## src/rtl/window_scheduler.sv

```systemverilog
// Frame scanner for the cascade classifier: issues window origins in raster order,
// remembers in-flight origins and reports detections followed by an end-of-frame beat.
module window_scheduler #(
    parameter int IMG_WIDTH       = 45,
    parameter int IMG_HEIGHT      = 45,
    parameter int FEATURE_WIDTH   = 25,
    parameter int FEATURE_HEIGHT  = 25,
    parameter int STEP            = 1,
    parameter int MAX_OUTSTANDING = 4,
    localparam int NX      = (IMG_WIDTH - FEATURE_WIDTH) / STEP + 1,
    localparam int NY      = (IMG_HEIGHT - FEATURE_HEIGHT) / STEP + 1,
    localparam int NUM_WIN = NX * NY,
    localparam int W_X     = $clog2(IMG_WIDTH),
    localparam int W_Y     = $clog2(IMG_HEIGHT),
    localparam int W_CNT   = $clog2(NUM_WIN + 1)
) (
    input  logic             clk,
    input  logic             rst,
    input  logic             start_valid,
    output logic             start_ready,
    output logic             win_valid,
    input  logic             win_ready,
    output logic [W_X-1:0]   win_x,
    output logic [W_Y-1:0]   win_y,
    input  logic             result_valid,
    output logic             result_ready,
    input  logic             result_data,
    output logic             det_valid,
    input  logic             det_ready,
    output logic [W_X-1:0]   det_x,
    output logic [W_Y-1:0]   det_y,
    output logic             det_eot,
    output logic [W_CNT-1:0] det_count,
    output logic             busy
);

    localparam int PTR_W = (MAX_OUTSTANDING > 1) ? $clog2(MAX_OUTSTANDING) : 1;
    localparam int OCC_W = $clog2(MAX_OUTSTANDING + 1);

    localparam logic [W_X-1:0]   LAST_X   = W_X'((NX - 1) * STEP);
    localparam logic [W_Y-1:0]   LAST_Y   = W_Y'((NY - 1) * STEP);
    localparam logic [W_X-1:0]   STEP_X   = W_X'(STEP);
    localparam logic [W_Y-1:0]   STEP_Y   = W_Y'(STEP);
    localparam logic [PTR_W-1:0] LAST_PTR = PTR_W'(MAX_OUTSTANDING - 1);
    localparam logic [OCC_W-1:0] FULL_OCC = OCC_W'(MAX_OUTSTANDING);

    typedef enum logic [1:0] {IDLE, RUN, DRAIN, EOT} state_t;

    state_t           state_reg, state_next;
    logic [W_X-1:0]   x_reg;
    logic [W_Y-1:0]   y_reg;
    logic             start_ready_reg;
    logic             busy_reg;
    logic             win_valid_reg, win_valid_next;
    logic             det_valid_reg;
    logic             det_eot_reg;
    logic [W_X-1:0]   det_x_reg;
    logic [W_Y-1:0]   det_y_reg;
    logic [W_CNT-1:0] det_count_reg;

    // Origin FIFO: small register array, head read combinationally so a verdict
    // can load the detection slot in the same cycle it is accepted.
    logic [W_X-1:0]   fifo_x [MAX_OUTSTANDING];
    logic [W_Y-1:0]   fifo_y [MAX_OUTSTANDING];
    logic [PTR_W-1:0] wr_ptr_reg, rd_ptr_reg;
    logic [OCC_W-1:0] occ_reg, occ_next;
    logic [W_X-1:0]   head_x;
    logic [W_Y-1:0]   head_y;

    logic start_hs, win_hs, res_hs, det_hs;
    logic fifo_empty, det_free, hit, last_win, eot_load;

    function automatic logic [PTR_W-1:0] ptr_inc(input logic [PTR_W-1:0] p);
        return (p == LAST_PTR) ? '0 : p + 1'b1;
    endfunction

    always_comb begin
        start_hs     = start_valid & start_ready_reg;
        win_hs       = win_valid_reg & win_ready;
        det_hs       = det_valid_reg & det_ready;
        fifo_empty   = (occ_reg == '0);
        det_free     = ~det_valid_reg | det_ready;
        // A hit needs the detection slot; a miss can always retire.
        result_ready = ~fifo_empty & (~result_data | det_free);
        res_hs       = result_valid & result_ready;
        hit          = res_hs & result_data;
        last_win     = (x_reg == LAST_X) && (y_reg == LAST_Y);
        head_x       = fifo_x[rd_ptr_reg];
        head_y       = fifo_y[rd_ptr_reg];
        eot_load     = (state_reg == DRAIN) && fifo_empty && det_free;
        occ_next     = occ_reg + OCC_W'(win_hs) - OCC_W'(res_hs);

        state_next = state_reg;
        case (state_reg)
            IDLE:    if (start_hs) state_next = RUN;
            RUN:     if (win_hs && last_win) state_next = DRAIN;
            DRAIN:   if (eot_load) state_next = EOT;
            EOT:     if (det_hs) state_next = IDLE;
            default: state_next = IDLE;
        endcase

        // Occupancy comes from registers only, so a slot freed by a pop is
        // offered to the fetcher one cycle later.
        win_valid_next = (state_next == RUN) && (occ_next != FULL_OCC);
    end

    always_ff @(posedge clk) begin
        if (win_hs) begin
            fifo_x[wr_ptr_reg] <= x_reg;
            fifo_y[wr_ptr_reg] <= y_reg;
        end
    end

    always_ff @(posedge clk or posedge rst) begin
        if (rst) begin
            state_reg       <= IDLE;
            start_ready_reg <= 1'b1;
            busy_reg        <= 1'b0;
            win_valid_reg   <= 1'b0;
            x_reg           <= '0;
            y_reg           <= '0;
            wr_ptr_reg      <= '0;
            rd_ptr_reg      <= '0;
            occ_reg         <= '0;
            det_valid_reg   <= 1'b0;
            det_eot_reg     <= 1'b0;
            det_x_reg       <= '0;
            det_y_reg       <= '0;
            det_count_reg   <= '0;
        end else begin
            state_reg       <= state_next;
            start_ready_reg <= (state_next == IDLE);
            busy_reg        <= (state_next != IDLE);
            win_valid_reg   <= win_valid_next;
            occ_reg         <= occ_next;

            if (win_hs) wr_ptr_reg <= ptr_inc(wr_ptr_reg);
            if (res_hs) rd_ptr_reg <= ptr_inc(rd_ptr_reg);

            if (start_hs) begin
                x_reg <= '0;
                y_reg <= '0;
            end else if (win_hs) begin
                if (x_reg == LAST_X) begin
                    x_reg <= '0;
                    y_reg <= last_win ? '0 : y_reg + STEP_Y;
                end else begin
                    x_reg <= x_reg + STEP_X;
                end
            end

            // hit and eot_load are exclusive: one needs a non-empty FIFO, the other an empty one.
            if (hit) begin
                det_valid_reg <= 1'b1;
                det_eot_reg   <= 1'b0;
                det_x_reg     <= head_x;
                det_y_reg     <= head_y;
                det_count_reg <= det_count_reg + 1'b1;
            end else if (eot_load) begin
                det_valid_reg <= 1'b1;
                det_eot_reg   <= 1'b1;
                det_x_reg     <= '0;
                det_y_reg     <= '0;
            end else if (det_hs) begin
                det_valid_reg <= 1'b0;
                det_eot_reg   <= 1'b0;
                if (state_reg == EOT) det_count_reg <= '0;
            end
        end
    end

    assign start_ready = start_ready_reg;
    assign busy        = busy_reg;
    assign win_valid   = win_valid_reg;
    assign win_x       = x_reg;
    assign win_y       = y_reg;
    assign det_valid   = det_valid_reg;
    assign det_eot     = det_eot_reg;
    assign det_x       = det_x_reg;
    assign det_y       = det_y_reg;
    assign det_count   = det_count_reg;

endmodule

```

## config.mk

```make
export PLATFORM = ihp-sg13g2
export DESIGN_NAME = window_scheduler
export DESIGN_NICKNAME = d
export VERILOG_FILES = /design/src/rtl/window_scheduler.sv
export SDC_FILE = /design/constraint.sdc
export NUM_CORES = 1
export LEC_CHECK = 0
export ABC_AREA = 1
export BUFFER_PORTS_ARGS = -buffer_cell sg13g2_buf_4
export CORE_ASPECT_RATIO = 1.1
export CORE_MARGIN = 20
export CORE_UTILIZATION = 62
export DETAILED_ROUTE_END_ITERATION = 12
export MAX_ROUTING_LAYER = Metal4
export PLACE_DENSITY = 0.93
export RECOVER_POWER = 100
export SLEW_MARGIN = 10
export SYNTH_ARGS = -nofsm -noshare
export SYNTH_HDL_FRONTEND = slang
export SYNTH_SLANG_ARGS = --single-unit
```

## constraint.sdc

```tcl
create_clock -name clk -period 2.5 [get_ports clk]
set_input_delay 0.5 -clock clk [delete_from_list [all_inputs] [get_ports clk]]
set_output_delay 0.5 -clock clk [all_outputs]
set_load 0.01 [all_outputs]
```

==> impl_metrics.ini <==
[cells_and_area]
stdcell_count = 605
final_layout_size_suffix_gt1_share_pct = 5.45
final_nets = 613
utilization_pct = 75.8
area_growth_pct = 17.0
antennaDiodeCount = 0

[yosys]
syn_inst = 484
synth_top_area_share_pct = 59.2
synth-compound-area-share_pct = 14.3
synth-simple-area-share_pct = 18.8
synth_seq_cells = 95
netlist_area_sq_um = 7870
ys_top_cells_by_area = dfrbpq_1, nand2_1, o21ai_1
synth_xor_area_share_pct = 1.48
synth_comb_area_leader = simple AND/OR/NAND/NOR gates
synth_top_cell_by_area = dfrbpq_1
synth.yosys.seq_area_share_pct = 59.2
avgSynthCellArea_sq_um = 16.3
synthMuxAreaShare_pct = 0
yosys_warnings = 1
synth_cell_types = 30

[power_and_ir_drop]
peakVddDrop_uv = 8080
power_density_nw_per_um2 = 550
p_int_uw = 3740
pwr-share-comb_pct = 24.2
power.switching_uw = 1330
p_leak_uw = 0.241
pwr-share-clk_pct = 16.6
swShare_pct = 26.2
seq_power_share_pct = 59.2

[floorplan]
coreArea_sq_um = 12100
die_x_microns = 147
ioPinCount = 46
chipHeight_microns = 158
initial_core_util_pct = 64.8
n_tap_cell = 0
die-area_sq_um = 23300
row_count = 30

[detailed_routing]
postRouteWirelength_mm = 14.1
vias = 3679
drt_iter0_markers = 238
drtAntennaViolNets = 0
drc = 0
drt_pass1_iterations = 5
routed_via_density = 6.08
routedWlPerCell_microns = 23.3

[grt]
grt_pass1_wl_mm = 23.0
grt_antenna_before_repair = 0
gr-usage-all-layers_pct = 12.2
grt_pass1_vias = 3728
grt_max_degree = 17
overflow = 0

[placed_design]
place_congestion = 0.624
io_buffers = 45
hpwl_mm = 11.0
place_inst = 587

[clocking]
clockBufferDepth = 2
cts_setup_buffers = 0
numCtsBuffers = 17
ctsHoldBuffers = 0
clk_latency_ns = 0.34
cts_tree = done
cts.sinks = 95
ctsResizeCount = 0
cts_root_buf = buf_4
cts-htree-levels = 4
path_clk_slew_ns = 0.03

[flow_run]
cap_viol_max_count = 0

[timing]
finalMaxSlewViolations = 0
fmax_ghz = 0.595
rsz0062_at_grt = false
finalSetupViolCount = 0
worst_slew_pin_slew_ns = 0.419
relSlewSlack_pct = 83.3
drv_fanout = 1
tns_ns = 0
fin_crit_sh_pct = 67.2
min_period_ns = 1.68
hold_viol = 0
finClkSkew_ns = 0.00653

[worst_setup_path]
worstPathArrival_ns = 1.90
path_max_fanout = 8
crit_required_ns = 2.72
start_kind = register
critPathCaptureType = register
critPathKind = reg2reg

[run_status]
violations = max-fanout violations
outcome = finished, violations left

[hold_path]
hold_path.class = reg2reg
==> through the flow <==
stage               cell area, sq um  hold slack, ns  power, uW  setup slack, ns
floorplan                       8210           0.268       3760            0.971
global placement                8930           0.279       4240            0.771
detailed placement              8930           0.283       4330            0.660
CTS                             9330           0.295       5170            0.999
global route                    9200           0.306       5330            0.665
finish                          9200           0.293       5070            0.820
==> final timing paths <==
kind | from | end | slack, ns | cells after the start
max | occ_reg[1] | det_y[5] | 0.82 | 8
min | fifo_y[1][2] | fifo_y[1][2] | 0.29 | 2
max reg2reg | occ_reg[1] | det_y[5] | 0.82 | 8
min reg2reg | fifo_y[1][2] | fifo_y[1][2] | 0.29 | 2
max in group asynchronous | rst | det_y[2] | 1.30 | 4
min in group asynchronous | rst | det_valid | 0.67 | 2
==> worst max-delay path: stages (launching register included) <==
cell and delay, ns:
dfrbpq_1 0.21, nor2_1 0.06, nand2_1 0.07, nand3_1 0.25, nor2b_1 0.36, inv_1 0.16, nand2_1 0.17, buf_1 0.20
o21ai_1 0.09
==> layer usage <==
layer / wire [microns] / track usage, %
Metal3: 5800 / 12.5
Metal2: 7410 / 23.5
Metal5: 0 / -
Metal4: 897 / 0.451
==> cells by family (layout without fill, tap and decap cells) <==
kind of cell           count (synthesis)  count (layout)
buffers and inverters                 78             152
AO/OA/AOI/OAI                        120             120
AND/OR/NAND/NOR                      182             182
other                                  1              48
XOR/XNOR                               8               8
flip-flops                            95              95
==> area by class of cell <==
cell class              instances  area, sq um
clock buffers                  17          392
clock inverters                 1         5.44
fillers                       499         2940
inverters                      58          321
multi-input cells             310         2700
flip-flops and latches         95         4650
tie cells                      48          348
repair buffers                 76          784
==> power groups by stage <==
stage                     registers [uW]  clock network [uW]  logic [uW]
after floorplan                     3000                   0         758
after global placement              3020                   0        1230
after detailed placement            3040                   0        1290
after CTS                           3020                 845        1310
after global routing                3040                 902        1390
final                               3000                 842        1230
==> cells in the mapped netlist <==
cell       n
nand2_1   99
dfrbpq_1  95
o21ai_1   60
inv_1     54
a21oi_1   43
nor2_1    25
buf_1     18
nand3_1   18
a22oi_1   14
nor3_1     9
nor2_2     6
xnor2_1    6
nand2_2    5
nor4_1     5
and2_1     3
inv_2      3
nor2b_1    3
a21o_1     2
nand2b_1   2
nand4_1    2
nor3_2     2
xor2_1     2
a21oi_2    1
and3_1     1
buf_2      1
buf_4      1
inv_4      1
nor2b_2    1
or2_1      1
tiehi      1
==> layout by cell type, fill, tap and decap left out, drive strengths merged, types with 14 or more instances in the layout <==
| cell type | instances |
|---|---|
| buf | 65 |
| nor2 | 31 |
| dlygate4sd2 | 28 |
| a22oi | 14 |
| nand2 | 104 |
| o21ai | 60 |
| inv | 59 |
| a21oi | 44 |
| tiehi | 48 |
| dfrbpq | 95 |
| nand3 | 18 |
Power figures use the tool's default switching activity.
